===== src/rtl/dequantization.sv =====
`timescale 1ns/1ps
// -----------------------------------------------------------------------------
// dequantization
//
// Streaming inverse of the accumulator-to-activation quantizer. Each signed
// DW-bit activation code has the zero point removed, is multiplied by the
// per-channel unsigned scale and is shifted left into the accumulator fraction
// position, giving a signed BW-bit value for the decoder accumulate path.
//
// Pipeline: two register stages with valid/ready flow control.
//   stage 1 : d1 = in_data - cfg_zp (exact), scale and last captured
//   stage 2 : out_data = resize((d1 * scale) <<< FRAC_SHIFT)
//
// Optional feature (macro DEQUANT_SAT_EN):
//   defined   : result clamped to the signed BW range, sat_flag port added
//   undefined : result wraps to its low BW bits, no sat_flag port
// DATA_WIDTH / BIAS_WIDTH macros, when defined, set the DW / BW defaults.
//
// Ports
//   clk, rst_n                 clock (rising edge), async active-low reset
//   in_valid/in_ready          input handshake
//   in_data [DW]               signed activation code
//   in_last                    last beat of a pixel's channel vector
//   out_valid/out_ready        output handshake
//   out_data [BW]              dequantized value
//   out_last                   in_last carried with its beat
//   cfg_we/cfg_addr/cfg_scale  scale table write port
//   cfg_zp [DW]                signed zero point, sampled at acceptance
//   sat_flag                   (DEQUANT_SAT_EN only) beat was clamped
//
// Handshake: a beat moves when valid & ready are both high on a rising edge.
// A producer holding valid without ready keeps its data stable and does not
// drop valid. in_ready depends on out_ready and pipeline occupancy only,
// never on in_valid.
// -----------------------------------------------------------------------------
`ifndef DATA_WIDTH
`define DATA_WIDTH 8
`endif
`ifndef BIAS_WIDTH
`define BIAS_WIDTH 20
`endif

module dequantization #(
   parameter int DW         = `DATA_WIDTH,
   parameter int BW         = `BIAS_WIDTH,
   parameter int SCALE_W    = 8,
   parameter int FRAC_SHIFT = 4,
   parameter int NUM_CH     = 16,
   parameter int CH_W       = (NUM_CH > 1) ? $clog2(NUM_CH) : 1
) (
   input  logic               clk,
   input  logic               rst_n,
   input  logic               in_valid,
   output logic               in_ready,
   input  logic [DW-1:0]      in_data,
   input  logic               in_last,
   output logic               out_valid,
   input  logic               out_ready,
   output logic [BW-1:0]      out_data,
   output logic               out_last,
   input  logic               cfg_we,
   input  logic [CH_W-1:0]    cfg_addr,
   input  logic [SCALE_W-1:0] cfg_scale,
   input  logic [DW-1:0]      cfg_zp
`ifdef DEQUANT_SAT_EN
   ,
   output logic               sat_flag
`endif
);

   // product width of (DW+1)-bit difference times (SCALE_W+1)-bit scale
   localparam int PW = DW + SCALE_W + 2;
   // wide enough to hold the product after any shift of 0..BW-1
   localparam int RW = BW + DW + SCALE_W;

   // ---------------------------------------------------------------------------
   // Flow control
   // ---------------------------------------------------------------------------
   logic s1_adv;
   logic s2_adv;
   logic in_fire;

   logic                   s1_valid_q, s1_valid_d;
   logic signed [DW:0]     d1_q, d1_d;
   logic [SCALE_W-1:0]     sc1_q, sc1_d;
   logic                   last1_q, last1_d;

   logic                   s2_valid_q, s2_valid_d;
   logic [BW-1:0]          out_data_q, out_data_d;
   logic                   out_last_q, out_last_d;

   logic [CH_W-1:0]        ch_cnt_q, ch_cnt_d;
   logic [SCALE_W-1:0]     scale_q [NUM_CH];
   logic [SCALE_W-1:0]     scale_d [NUM_CH];

   logic signed [PW-1:0]   prod;
   logic [BW-1:0]          r_res;

   always_comb begin
      s2_adv  = !s2_valid_q || out_ready;
      s1_adv  = !s1_valid_q || s2_adv;
      in_fire = in_valid && s1_adv;
   end

   assign in_ready  = s1_adv;
   assign out_valid = s2_valid_q;
   assign out_data  = out_data_q;
   assign out_last  = out_last_q;

   // ---------------------------------------------------------------------------
   // Arithmetic for stage 2
   // ---------------------------------------------------------------------------
   // The scale is unsigned, so it is zero-extended before the signed multiply.
   always_comb begin
      prod = $signed(PW'(d1_q)) * $signed(PW'({1'b0, sc1_q}));
   end

`ifdef DEQUANT_SAT_EN
   logic signed [RW-1:0] r_wide;
   logic                 r_sat;
   logic                 sat_q, sat_d;

   // The result fits in BW bits only when bits RW-1 .. BW-1 are all copies of
   // the sign; otherwise clamp toward the sign's end of the range.
   always_comb begin
      r_wide = RW'(prod) <<< FRAC_SHIFT;
      r_sat  = 1'b0;
      r_res  = r_wide[BW-1:0];
      if (!r_wide[RW-1] && (|r_wide[RW-2:BW-1])) begin
         r_sat = 1'b1;
         r_res = {1'b0, {(BW-1){1'b1}}};
      end else if (r_wide[RW-1] && !(&r_wide[RW-2:BW-1])) begin
         r_sat = 1'b1;
         r_res = {1'b1, {(BW-1){1'b0}}};
      end
   end

   assign sat_flag = sat_q;
`else
   // Wrap: keep only the low BW bits of the widened, shifted product.
   always_comb begin
      r_res = BW'(RW'(prod) <<< FRAC_SHIFT);
   end
`endif

   // ---------------------------------------------------------------------------
   // Stage 1: zero-point removal and scale capture
   // ---------------------------------------------------------------------------
   always_comb begin
      s1_valid_d = s1_valid_q;
      d1_d       = d1_q;
      sc1_d      = sc1_q;
      last1_d    = last1_q;
      if (s1_adv) begin
         s1_valid_d = in_valid;
         if (in_valid) begin
            // both operands sign-extended by one bit, so the difference is exact
            d1_d    = $signed({in_data[DW-1], in_data}) - $signed({cfg_zp[DW-1], cfg_zp});
            // table read sees the pre-write value when the same entry is written
            sc1_d   = scale_q[ch_cnt_q];
            last1_d = in_last;
         end
      end
   end

   // ---------------------------------------------------------------------------
   // Stage 2: multiply, shift, resize
   // ---------------------------------------------------------------------------
   always_comb begin
      s2_valid_d = s2_valid_q;
      out_data_d = out_data_q;
      out_last_d = out_last_q;
`ifdef DEQUANT_SAT_EN
      sat_d      = sat_q;
`endif
      if (s2_adv) begin
         s2_valid_d = s1_valid_q;
         if (s1_valid_q) begin
            out_data_d = r_res;
            out_last_d = last1_q;
`ifdef DEQUANT_SAT_EN
            sat_d      = r_sat;
`endif
         end
      end
   end

   // ---------------------------------------------------------------------------
   // Channel counter: restarts after a pixel's last beat, wraps at NUM_CH
   // ---------------------------------------------------------------------------
   always_comb begin
      ch_cnt_d = ch_cnt_q;
      if (in_fire) begin
         if (in_last || (ch_cnt_q == CH_W'(NUM_CH - 1))) begin
            ch_cnt_d = '0;
         end else begin
            ch_cnt_d = ch_cnt_q + 1'b1;
         end
      end
   end

   // ---------------------------------------------------------------------------
   // Scale table write
   // ---------------------------------------------------------------------------
   always_comb begin
      scale_d = scale_q;
      if (cfg_we && (int'(cfg_addr) < NUM_CH)) begin
         scale_d[cfg_addr] = cfg_scale;
      end
   end

   // ---------------------------------------------------------------------------
   // Registers
   // ---------------------------------------------------------------------------
   always_ff @(posedge clk or negedge rst_n) begin
      if (!rst_n) begin
         s1_valid_q <= 1'b0;
         d1_q       <= '0;
         sc1_q      <= '0;
         last1_q    <= 1'b0;
         s2_valid_q <= 1'b0;
         out_data_q <= '0;
         out_last_q <= 1'b0;
         ch_cnt_q   <= '0;
         for (int i = 0; i < NUM_CH; i++) begin
            scale_q[i] <= SCALE_W'(1);
         end
      end else begin
         s1_valid_q <= s1_valid_d;
         d1_q       <= d1_d;
         sc1_q      <= sc1_d;
         last1_q    <= last1_d;
         s2_valid_q <= s2_valid_d;
         out_data_q <= out_data_d;
         out_last_q <= out_last_d;
         ch_cnt_q   <= ch_cnt_d;
         scale_q    <= scale_d;
      end
   end

`ifdef DEQUANT_SAT_EN
   always_ff @(posedge clk or negedge rst_n) begin
      if (!rst_n) begin
         sat_q <= 1'b0;
      end else begin
         sat_q <= sat_d;
      end
   end
`endif

endmodule

===== config.mk =====
export PLATFORM = asap7
export DESIGN_NAME = dequantization
export DESIGN_NICKNAME = d
export VERILOG_FILES = /design/src/rtl/dequantization.sv
export SDC_FILE = /design/constraint.sdc
export NUM_CORES = 1
export LEC_CHECK = 0
export ABC_CLOCK_PERIOD_IN_PS = 700
export BUFFER_PORTS_ARGS = -buffer_cell BUFx2_ASAP7_75t_R
export CAP_MARGIN = 30
export CELL_PAD_IN_SITES_DETAIL_PLACEMENT = 0
export CELL_PAD_IN_SITES_GLOBAL_PLACEMENT = 1
export CORE_MARGIN = 2
export CORE_UTILIZATION = 46
export CORNER = TC
export DETAILED_ROUTE_END_ITERATION = 7
export GPL_TIMING_DRIVEN = 0
export HOLD_SLACK_MARGIN = 2.0
export PLACE_DENSITY = 0.81
export SKIP_LAST_GASP = 1
export SYNTH_ARGS = -nofsm -noshare
export SYNTH_HDL_FRONTEND = slang
export SYNTH_SLANG_ARGS = --single-unit
export TNS_END_PERCENT = 30

===== constraint.sdc =====
# times in ps, capacitances in fF
create_clock -name clk -period 700 [get_ports clk]
set_clock_uncertainty 5 [all_clocks]
set_input_delay 70 -clock clk [delete_from_list [all_inputs] [get_ports clk]]
set_output_delay 70 -clock clk [all_outputs]
set_load 2 [all_outputs]

==> key figures, run 1 <==
Run status
  • Status: complete, no violations

Run
  • Total of max-cap violations: 0

Logic synthesis
  • Top cells by area, synth: DFFASRHQNx1 (38%), OA21x2 (7.4%), NOR2x1 (6.8%)
  • Area leader, netlist: DFFASRHQNx1
  • FF+latch count, synth: 169
  • Top post-synthesis cells by count: DFFASRHQNx1 (169), NOR2x1 (130), INVx1 (127)
  • Yosys top cell area share: 38.3%
  • Netlist cell types: 42
  • Fraction of the yosys area taken by sequential cells: 38.3%
  • Post-Synthesis Cells: 1242
  • Mapped cell area: 167 µm²
  • Asr flop ratio synth: 100%
  • Top_reg_cell synth: DFFASRHQNx1
  • Top-count cell post-synth: DFFASRHQNx1
  • Mean Syn Cell Area: 0.135 µm²
  • Warnings, synthesis: 1

Min path
  • Class of the tightest hold or removal check: in2reg

Timing
  • Final period util: 97.1%
  • Fin. max-slew vios: 0
  • Final Hold Vio Count: 0
  • Rel. slew slack: 48.0%
  • Fmax: 1470 MHz
  • # setup viols final: 0
  • Final critical-path setup slack: 20.2 ps
  • Worst-Margin Slew: 166 ps
  • Min cycle time layout: 680 ps

Worst setup path
  • Delay-heaviest family, CP: adder cells
  • Setup Crit Path Kind: reg2reg
  • WP buf/inv: 3
  • Critical Path Source Type: register
  • Slowest CP cell: FAx1
  • Worst setup EP type: register
  • Worst path max stage delay: 71 ps
  • Critical path, cell by cell: BUFx3 > BUFx6f > OR2x2 > FAx1 > FAx1 > XOR2x2 > FAx1 > INVx1 > FAx1 > MAJx2 > OR2x2 > AO221x1 > MAJx2 > OR2x2 > OAI21x1 > OR3x1 > AND5x2
  • Worst Path Max Fanout: 10
  • Worst EP required: 765 ps
  • WP data arrival: 744 ps
  • Top cell by count, worst path: FAx1

Final layout
  • Number of inserted diodes: 0
  • Share of layout cells above drive strength 1: 34.9%
  • Fillers: 1977
  • Area of the multi-input gates: 89.9 µm²
  • Area grow syn2layout: 14.4%
  • Nets@finish: 1592
  • FF/Latch Area: 64.1 µm²

Placement
  • Post-detail-place hpwl: 2.86 mm
  • Placer Congestion: 0.578
  • Number of port buffers: 49
  • DP Worst Slack: -38.8 ps

Detailed routing
  • M3 Routed Length: 2.07 mm
  • Wire per inst: 2.30 µm
  • DR top layer: M5
  • WL final: 3.83 mm
  • DRT M2 WL: 1.37 mm
  • Post-route ant nets: 0
  • Avg Vias per Cell: 7.00
  • Initial DRC Count: 273
  • Via count: 11600
  • Residual DRC: 0
  • 1st-pass router iterations: 4
  • M4 Wirelength: 325 µm

Clock network
  • Root buf cell: BUFx4
  • TritonCTS clock tree: built
  • Clock latency on the worst-skew pair: 91 ps
  • CTS H-Tree Depth: 4
  • CTS Sinks: 169
  • Clk pin slew, worst setup/hold paths: 19 ps
  • CTS max path bufs: 2
  • CTS buffer count: 17

Floorplanning
  • Core Box Area: 359 µm²
  • Row Count: 70
  • DIE WIDTH: 23.1 µm
  • Die height: 23.1 µm
  • I/O pins: 57
  • Die ar.: 532 µm²
  • Initial Util: 46.5%

Global route
  • Gr usage total: 8.70%
  • Congestion Overflow GR: 0
  • First-pass GRT wire length: 5.85 mm
  • Largest net degree at the start of global routing: 66
  • Vias in the first global route: 10600
## routing by layer
layer | GRT usage, % | vias to the layer above
M5 | 1.43 | 0
M3 | 19.4 | 593
M2 | 19.2 | 6727
M1 | - | 4253
M6 | 0 | 0
M4 | 1.90 | 60
M7 | 0 | -
## worst reg2reg max path, delay by kind of cell (launching register included)
kind                     cells  stage delay [ps]
adder cells (fa/ha/maj)      6              280
AO/OA/AOI/OAI                2               52
flip-flops                   1               56
XOR/XNOR                     1               47
buffers and inverters        3               81
AND/OR/NAND/NOR              5              142
## metrics by stage
stage / std cells / TNS (ps) / hold slack (ps) / instance area, µm² / util (%)
floorplan: 1413 / 0 / 38.3 / 175 / -
global placement: 1602 / -50.4 / 51.6 / 182 / 50.8
detailed placement: 1605 / -67.5 / 52.0 / 184 / 51.1
CTS: 1652 / 0 / 2.21 / 190 / 53.0
global route: 1661 / -4.84 / 5.37 / 191 / 53.3
finish: 1661 / 0 / 9.77 / 191 / 53.3
## registers in the layout (all words and copies together) (netlist names)
register / flops
out_valid: 1
out_data: 16
ch_cnt_q: 4
out_last: 1
scale_q: 128
sc1_q: 8
last1_q: 1
s1_valid_q: 1
d1_q: 9
## path summary, 6_finish.rpt
| path | cells after the start | endpoint | slack, ps | startpoint |
|---|---|---|---|---|
| setup / recovery | 17 | out_data[19] | 20 | sc1_q[0] |
| hold reg to reg | 1 | out_data[4] | 51 | out_data[4] |
| min in group asynchronous | 4 | out_data[10] | 18 | rst_n |
| setup reg to reg | 17 | out_data[19] | 20 | sc1_q[0] |
| hold / removal | 2 | scale_q[53] | 10 | cfg_scale[5] |
| max in group asynchronous | 5 | scale_q[80] | 491 | rst_n |
## logic make-up after synthesis
group,synth area share [%]
other,0.0523
AOI/OAI and AO/OA,19.2
adders and majority gates,7.60
buffers and inverters,7.87
xor gates and xnor gates,5.50
DFF,38.3
and+or+nand+nor,21.5
## placed cells by master (no fill, tap or decap), drive strengths merged, types with 3 or more instances in the layout
cell,n
AOI21,10
BUF,193
OR2,33
DFFASRHQN,169
OR3,32
XOR2,14
XNOR2,43
INV,140
AND4,3
MAJ,19
OA211,35
AO221,3
OR4,13
TIELO,4
NAND2,115
OA21,121
TIEHI,169
FA,50
NOR2,131
AND5,6
AND3,10
OAI21,12
AND2,58
AO21,125
## final cells by class
| cell class | count | area share (%) |
|---|---|---|
| plain buffers | 97 | 4.02 |
| clock buffers | 20 | 2.07 |
| clock inverters | 12 | 0.755 |
| flip-flops and latches | 169 | 33.5 |
| tie cells | 173 | 3.96 |
| multi-input cells | 845 | 47.0 |
| repair buffers | 76 | 3.63 |
| well taps | 140 | 2.13 |
| inverters | 129 | 2.97 |
## repair_timing
item | 4_1_cts | 5_1_grt
setup buffers | 11 | 7
pin swaps | 8 | 5
hold buffers | 4 | 2
resized for setup | 5 | 6
endpoints found under the setup margin | 2 | 2
hold endpoints to repair | 33 | 2
Power of run 1 is not shown: default switching activity piles up to over one toggle a cycle in this logic, so the estimate is an artifact.
==> run 2: changes to the inputs <==
--- a/config.mk
+++ b/config.mk
@@ -5,6 +5,7 @@
 export SDC_FILE = /design/constraint.sdc
 export NUM_CORES = 1
 export LEC_CHECK = 0
+export ABC_AREA = 1
 export ABC_CLOCK_PERIOD_IN_PS = 700
 export BUFFER_PORTS_ARGS = -buffer_cell BUFx2_ASAP7_75t_R
 export CAP_MARGIN = 30
@@ -16,7 +17,7 @@
 export DETAILED_ROUTE_END_ITERATION = 7
 export GPL_TIMING_DRIVEN = 0
 export HOLD_SLACK_MARGIN = 2.0
-export PLACE_DENSITY = 0.81
+export PLACE_DENSITY = 0.82
 export SKIP_LAST_GASP = 1
 export SYNTH_ARGS = -nofsm -noshare
 export SYNTH_HDL_FRONTEND = slang
==> key figures, run 2 <==
Run status
  • Status: complete, no violations (unchanged)

Final layout
  • Commonest non-fill, non-tap cell in the layout: NOR2x1
  • Nets@finish: 1553 (was 1592)
  • Share of layout cells above drive strength 1: 21.6% (was 34.9%)
  • Number of inserted diodes: 0 (unchanged)
  • Fillers: 1845 (was 1977)
  • Max reg flops: 128 (unchanged)
  • Finished Layout Cells: 1617 (was 1661)
  • Most flop-heavy register: scale_q (unchanged)
  • Most frequent cells in the layout: NOR2x1 (229), AO21x1 (227), DFFASRHQNx1 (169), TIEHIx1 (169), INVx1 (154) (was DFFASRHQNx1 (169), TIEHIx1 (169), BUFx2 (139))
  • Area grow syn2layout: 13.8% (was 14.4%)

Worst setup path
  • Worst setup EP type: register (unchanged)
  • Critical Path Source Type: register (unchanged)
  • WP data arrival: 721 ps (was 744 ps)
  • Worst Path Max Fanout: 9 (was 10)
  • Setup Crit Path Kind: reg2reg (unchanged)
  • Worst EP required: 761 ps (was 765 ps)

Clock network
  • CTS max path bufs: 2 (unchanged)
  • CTS H-Tree Depth: 4 (unchanged)
  • CTS Sinks: 169 (unchanged)
  • Clk pin slew, worst setup/hold paths: 18 ps (was 19 ps)
  • Root buf cell: BUFx4 (unchanged)
  • Clock latency on the worst-skew pair: 91 ps (about the same)
  • TritonCTS clock tree: built (unchanged)
  • CTS buffer count: 17 (unchanged)

Detailed routing
  • Via count: 11100 (was 11600)
  • WL final: 3.53 mm (was 3.83 mm)
  • 1st-pass router iterations: 4 (unchanged)
  • Wire per inst: 2.18 µm (was 2.30 µm)
  • Avg Vias per Cell: 6.84 (was 7.00)
  • Initial DRC Count: 279 (was 273)
  • Post-route ant nets: 0 (unchanged)
  • Residual DRC: 0 (unchanged)

Logic synthesis
  • Fraction of the yosys area taken by sequential cells: 39.5% (was 38.3%)
  • Mapped cell area: 162 µm² (was 167 µm²)
  • Warnings, synthesis: 1 (unchanged)
  • Yosys top cell area share: 39.5% (was 38.3%)
  • Asr flop ratio synth: 100% (unchanged)
  • Top_reg_cell synth: DFFASRHQNx1 (unchanged)
  • Mean Syn Cell Area: 0.133 µm² (was 0.135 µm²)
  • FF+latch count, synth: 169 (unchanged)
  • Area leader, netlist: DFFASRHQNx1 (unchanged)
  • Top cells by area, synth: DFFASRHQNx1 (39%), NOR2x1 (12%), AO21x1 (12%) (was DFFASRHQNx1 (38%), OA21x2 (7.4%), NOR2x1 (6.8%))
  • Netlist cell types: 35 (was 42)
  • Post-Synthesis Cells: 1216 (was 1242)
  • Top post-synthesis cells by count: NOR2x1 (229), AO21x1 (227), DFFASRHQNx1 (169) (was DFFASRHQNx1 (169), NOR2x1 (130), INVx1 (127))
  • Top-count cell post-synth: NOR2x1 (was DFFASRHQNx1)

Placement
  • Placed cells: 1576 (was 1605)
  • Post-detail-place hpwl: 2.72 mm (was 2.86 mm)
  • Placer Congestion: 0.573 (was 0.578)
  • Number of port buffers: 50 (was 49)
  • DP Worst Slack: -27.8 ps (was -38.8 ps)

Global route
  • Congestion Overflow GR: 0 (unchanged)
  • Largest net degree at the start of global routing: 47 (was 66)
  • First-pass GRT wire length: 5.53 mm (was 5.85 mm)
  • Vias in the first global route: 10400 (was 10600)
  • Gr usage total: 8.46% (was 8.70%)

Timing
  • Min Hold Slack: 6.34 ps (was 9.77 ps)
  • Fin. max-slew vios: 0 (unchanged)
  • Fmax: 1510 MHz (was 1470 MHz)
  • Unrepaired setup endpoints after global routing: no
  • Worst-Margin Slew: 110 ps (was 166 ps)
  • Final period util: 94.4% (was 97.1%)
  • Final Hold Vio Count: 0 (unchanged)
  • Min cycle time layout: 661 ps (was 680 ps)
  • Rel. slew slack: 65.5% (was 48.0%)
  • Final critical-path setup slack: 39.4 ps (was 20.2 ps)
  • # setup viols final: 0 (unchanged)

Floorplanning
  • I/O pins: 57 (unchanged)
  • DIE WIDTH: 22.8 µm (was 23.1 µm)
  • Initial Util: 47.3% (was 46.5%)
  • Core Box Area: 343 µm² (was 359 µm²)
  • Die height: 22.8 µm (was 23.1 µm)
  • Row Count: 68 (was 70)
  • Die ar.: 519 µm² (was 532 µm²)

Min path
  • Class of the tightest hold or removal check: in2reg (unchanged)

Run
  • Total of max-cap violations: 0 (unchanged)
run 2: cell types whose count changed in the layout (fill, tap and decap cells not counted), moves of 19 or more:
| cell | before | now |
|---|---|---|
| NOR2x1 | 130 | 229 |
| OA211x2 | 35 | 16 |
| XNOR2x2 | 39 | 8 |
| XOR2x2 | 14 | 38 |
| MAJx2 | 19 | 0 |
| OR2x2 | 33 | 2 |
| NAND2x1 | 115 | 31 |
| OR3x1 | 32 | 10 |
| OA21x2 | 121 | 42 |
| INVx1 | 127 | 154 |
| AO21x1 | 125 | 227 |
| AND3x1 | 10 | 32 |
| AND2x2 | 58 | 26 |
run 2: kinds of logic (layout without fill, tap and decap cells):
group | after synthesis | in the layout | synth area share (%)
compound gates | 365 | 365 | 22.5
simple gates | 339 | 339 | 18.6
buf+inv | 243 | 337 | 8.32
flops | 169 | 169 | 39.5
fa+ha+maj | 50 | 50 | 6.29
xor+xnor | 48 | 48 | 4.76
other cells | 2 | 173 | 0.0539
run 2: area by class of cell:
type | instances | area [µm²] | share of cell area (%)
multi-input combinational | 802 | 84.6 | 45.8
timing repair buffer | 63 | 5.76 | 3.12
buffer | 86 | 6.60 | 3.58
inverter | 157 | 6.91 | 3.74
sequential | 169 | 64.1 | 34.7
tap | 136 | 3.97 | 2.15
tie | 173 | 7.57 | 4.10
clock buffer | 19 | 3.62 | 1.96
clock inverter | 12 | 1.55 | 0.837
run 2: final timing paths:
kind	from	endpoint	slack, ps	depth (start not counted)
max	sc1_q[0]	out_data[19]	39	21
min	cfg_scale[1]	scale_q[113]	6	2
max reg2reg	sc1_q[0]	out_data[19]	39	21
min reg2reg	out_data[14]	out_data[14]	51	1
max in group asynchronous	rst_n	scale_q[72]	526	5
min in group asynchronous	rst_n	scale_q[35]	15	3
run 2: critical path, stage by stage, from the launching register on:
cell	delay, ps
DFFASRHQNx1	54
BUFx2	39
INVx2	27
NAND2x1	25
FAx1	69
FAx1	66
INVx1	31
AOI21x1	26
NOR2x1	18
XOR2x2	30
FAx1	30
INVx1	24
FAx1	26
INVx1	24
AND3x1	24
NOR2x1	17
OAI21x1	17
AOI21x1	21
INVx1	14
AOI21x1	16
OAI21x1	15
NAND2x2	14
run 2: repair_timing:
action                                  4_1_cts  5_1_grt
hold endpoints to repair                     41        8
endpoints found under the setup margin        2        1
gates resized for setup                       0        1
hold buffers                                  6        2
setup buffers                                 1        1
pin swaps                                     1        3
run 2: per-stage QoR:
stage | cell area, µm² | TNS (ps) | utilization, %
after floorplan | 170 | 0 | -
final | 185 | 0 | 53.8
after detailed placement | 179 | -28.2 | 52.1
after global placement | 177 | -15.6 | 51.7
after CTS | 184 | 0 | 53.8
after global routing | 185 | 0 | 53.8
run 2: metal layers:
layer,global-route usage [%],routed length [µm],up-vias
M1,-,-,4123
M2,18.0,1240,6332
M3,19.3,1940,535
M4,1.47,253,71
M5,1.84,88,0
M6,0,0,0
M7,0,0,-
Power of run 2 is left out for the same reason.
==> run 3: changes to the inputs <==
--- a/config.mk
+++ b/config.mk
@@ -12,12 +12,12 @@
 export CELL_PAD_IN_SITES_DETAIL_PLACEMENT = 0
 export CELL_PAD_IN_SITES_GLOBAL_PLACEMENT = 1
 export CORE_MARGIN = 2
-export CORE_UTILIZATION = 46
+export CORE_UTILIZATION = 41
 export CORNER = TC
 export DETAILED_ROUTE_END_ITERATION = 7
 export GPL_TIMING_DRIVEN = 0
 export HOLD_SLACK_MARGIN = 2.0
-export PLACE_DENSITY = 0.82
+export PLACE_DENSITY = 0.74
 export SKIP_LAST_GASP = 1
 export SYNTH_ARGS = -nofsm -noshare
 export SYNTH_HDL_FRONTEND = slang
==> key figures, run 3 (synthesis gave the netlist of run 2 again) <==
Timing
  • Fmax: 1530 MHz (was 1510 MHz)
  • Rel. slew slack: 45.3% (was 65.5%)
  • Final period util: 93.3% (was 94.4%)
  • Min cycle time layout: 653 ps (was 661 ps)
  • Min Hold Slack: 8.82 ps (was 6.34 ps)
  • Unrepaired setup endpoints after global routing: no (unchanged)
  • TNS Setup: 0 ps (unchanged)
  • Final Hold Vio Count: 0 (unchanged)
  • Fin. max-slew vios: 0 (unchanged)
  • # setup viols final: 0 (unchanged)
  • Worst-Margin Slew: 175 ps (was 110 ps)

Floorplanning
  • Initial Util: 41.5% (was 47.3%)
  • Die ar.: 571 µm² (was 519 µm²)
  • Die height: 23.9 µm (was 22.8 µm)
  • Row Count: 73 (was 68)
  • DIE WIDTH: 23.9 µm (was 22.8 µm)
  • Core Box Area: 391 µm² (was 343 µm²)
  • I/O pins: 57 (unchanged)

Clock network
  • TritonCTS clock tree: built (unchanged)
  • CTS Sinks: 169 (unchanged)
  • Clk pin slew, worst setup/hold paths: 19 ps (was 18 ps)
  • CTS max path bufs: 2 (unchanged)
  • Clock latency on the worst-skew pair: 89 ps (was 91 ps)
  • CTS H-Tree Depth: 4 (unchanged)
  • Root buf cell: BUFx4 (unchanged)
  • CTS buffer count: 17 (unchanged)

Detailed routing
  • M4 Wirelength: 251 µm (was 253 µm)
  • M3 Routed Length: 1.96 mm (was 1.94 mm)
  • DRT M2 WL: 1.31 mm (was 1.24 mm)
  • Residual DRC: 0 (unchanged)
  • Wire per inst: 2.22 µm (was 2.18 µm)
  • Initial DRC Count: 275 (was 279)
  • Post-route ant nets: 0 (unchanged)
  • Avg Vias per Cell: 6.82 (was 6.84)
  • Via count: 11100 (about the same)
  • WL final: 3.62 mm (was 3.53 mm)
  • 1st-pass router iterations: 4 (unchanged)

Final layout
  • Most flop-heavy register: scale_q (unchanged)
  • Area grow syn2layout: 13.8% (about the same)
  • Nets@finish: 1550 (was 1553)
  • Share of layout cells above drive strength 1: 21.5% (was 21.6%)
  • Number of inserted diodes: 0 (unchanged)
  • Commonest non-fill, non-tap cell in the layout: NOR2x1 (unchanged)
  • Most frequent cells in the layout: NOR2x1 (229), AO21x1 (227), DFFASRHQNx1 (169), TIEHIx1 (169), INVx1 (154) (unchanged)
  • Max reg flops: 128 (unchanged)

Placement
  • Placer Congestion: 0.572 (was 0.573)
  • Post-detail-place hpwl: 2.74 mm (was 2.72 mm)
  • Number of port buffers: 50 (unchanged)

Global route
  • Vias in the first global route: 10400 (about the same)
  • First-pass GRT wire length: 5.62 mm (was 5.53 mm)
  • Largest net degree at the start of global routing: 65 (was 47)
  • Congestion Overflow GR: 0 (unchanged)
  • Gr usage total: 7.86% (was 8.46%)

Worst setup path
  • Delay-heaviest family, CP: adder cells (unchanged)
  • Worst setup EP type: register (unchanged)
  • Top cell by count, worst path: INVx1
  • WP data arrival: 715 ps (was 721 ps)
  • Worst path max stage delay: 69 ps (about the same)
  • Slowest CP cell: FAx1 (unchanged)
  • Setup Crit Path Kind: reg2reg (unchanged)
  • Worst EP required: 762 ps (was 761 ps)
  • Critical Path Source Type: register (unchanged)
  • Critical path, cell by cell: BUFx2 > INVx1 > NAND2x1 > FAx1 > FAx1 > INVx1 > AND3x1 > FAx1 > INVx1 > FAx1 > INVx1 > AND3x1 > NOR2x1 > OAI21x1 > AOI21x1 > INVx1 > AOI21x1 > OAI21x1 > NAND2x2 (was BUFx2 > INVx2 > NAND2x1 > FAx1 > FAx1 > INVx1 > AOI21x1 > NOR2x1 > XOR2x2 > FAx1 > INVx1 > FAx1 > INVx1 > AND3x1 > NOR2x1 > OAI21x1 > AOI21x1 > INVx1 > AOI21x1 > OAI21x1 > NAND2x2)
  • Worst Path Max Fanout: 9 (unchanged)
  • WP buf/inv: 6 (unchanged)

Run status
  • Status: complete, no violations (unchanged)

Min path
  • Class of the tightest hold or removal check: in2reg (unchanged)

Run
  • Total of max-cap violations: 0 (unchanged)
## run 3: changes by cell type in the layout (fill, tap and decap cells not counted), sizes merged
cell	change
BUF	+1
INV	-3
## run 3: path summary, 6_finish.rpt
path                                   start  depth (start not counted)            to  slack [ps]
worst max-delay path                sc1_q[2]                         19  out_data[19]          47
worst min-delay path            cfg_scale[5]                          2   scale_q[13]           9
worst max register to register      sc1_q[2]                         19  out_data[19]          47
worst min register to register  out_data[14]                          1  out_data[14]          51
max in group asynchronous              rst_n                          4    scale_q[8]         497
min in group asynchronous              rst_n                          3       d1_q[6]          15
## run 3: layout make-up
type                            count  area [µm²]
Sequential cell                   169        64.1
Buffer                             86        6.60
Clock buffer                       23        4.14
Tie cell                          173        7.57
Inverter                          157        6.91
Multi-Input combinational cell    802        84.6
Clock inverter                      9        1.40
Tap cell                          146        4.26
Fill cell                        2071         206
Timing Repair Buffer               60        5.18
## run 3: per-layer routing
metal / share of wire [%] / up-vias / GRT usage, %
M7: 0 / - / 0
M6: 0 / 0 / 0
M5: 2.5 / 2 / 1.87
M4: 6.9 / 66 / 1.40
M3: 54 / 496 / 17.6
M2: 36 / 6400 / 17.0
M1: - / 4119 / -
## run 3: repair_timing
item,4_1_cts,5_1_grt
hold buffers,4,2
gates cloned,0,0
endpoints found under the setup margin,2,1
resized for setup,0,1
hold endpoints to repair,48,5
setup buffers,1,1
pin swaps,1,2
## run 3: through the flow
stage | cells | area, µm² | util (%) | setup slack, ps
6_report | 1625 | 185 | 47.3 | 47.0
3_3_place_gp | 1583 | 178 | 45.5 | -18.9
4_1_cts | 1622 | 185 | 47.2 | 27.0
2_1_floorplan | 1387 | 170 | - | 48.4
5_1_grt | 1625 | 185 | 47.3 | 3.41
3_5_place_dp | 1585 | 179 | 45.7 | -24.1
## run 3: worst register-to-register path, stage by stage, from the launching register on
cell         delay (ps)
DFFASRHQNx1          54
BUFx2                40
INVx1                30
NAND2x1              24
FAx1                 68
FAx1                 70
INVx1                29
AND3x1               35
FAx1                 60
INVx1                28
FAx1                 27
INVx1                25
AND3x1               25
NOR2x1               16
OAI21x1              18
AOI21x1              22
INVx1                14
AOI21x1              15
OAI21x1              15
NAND2x2              14
Power of run 3 is left out for the same reason.
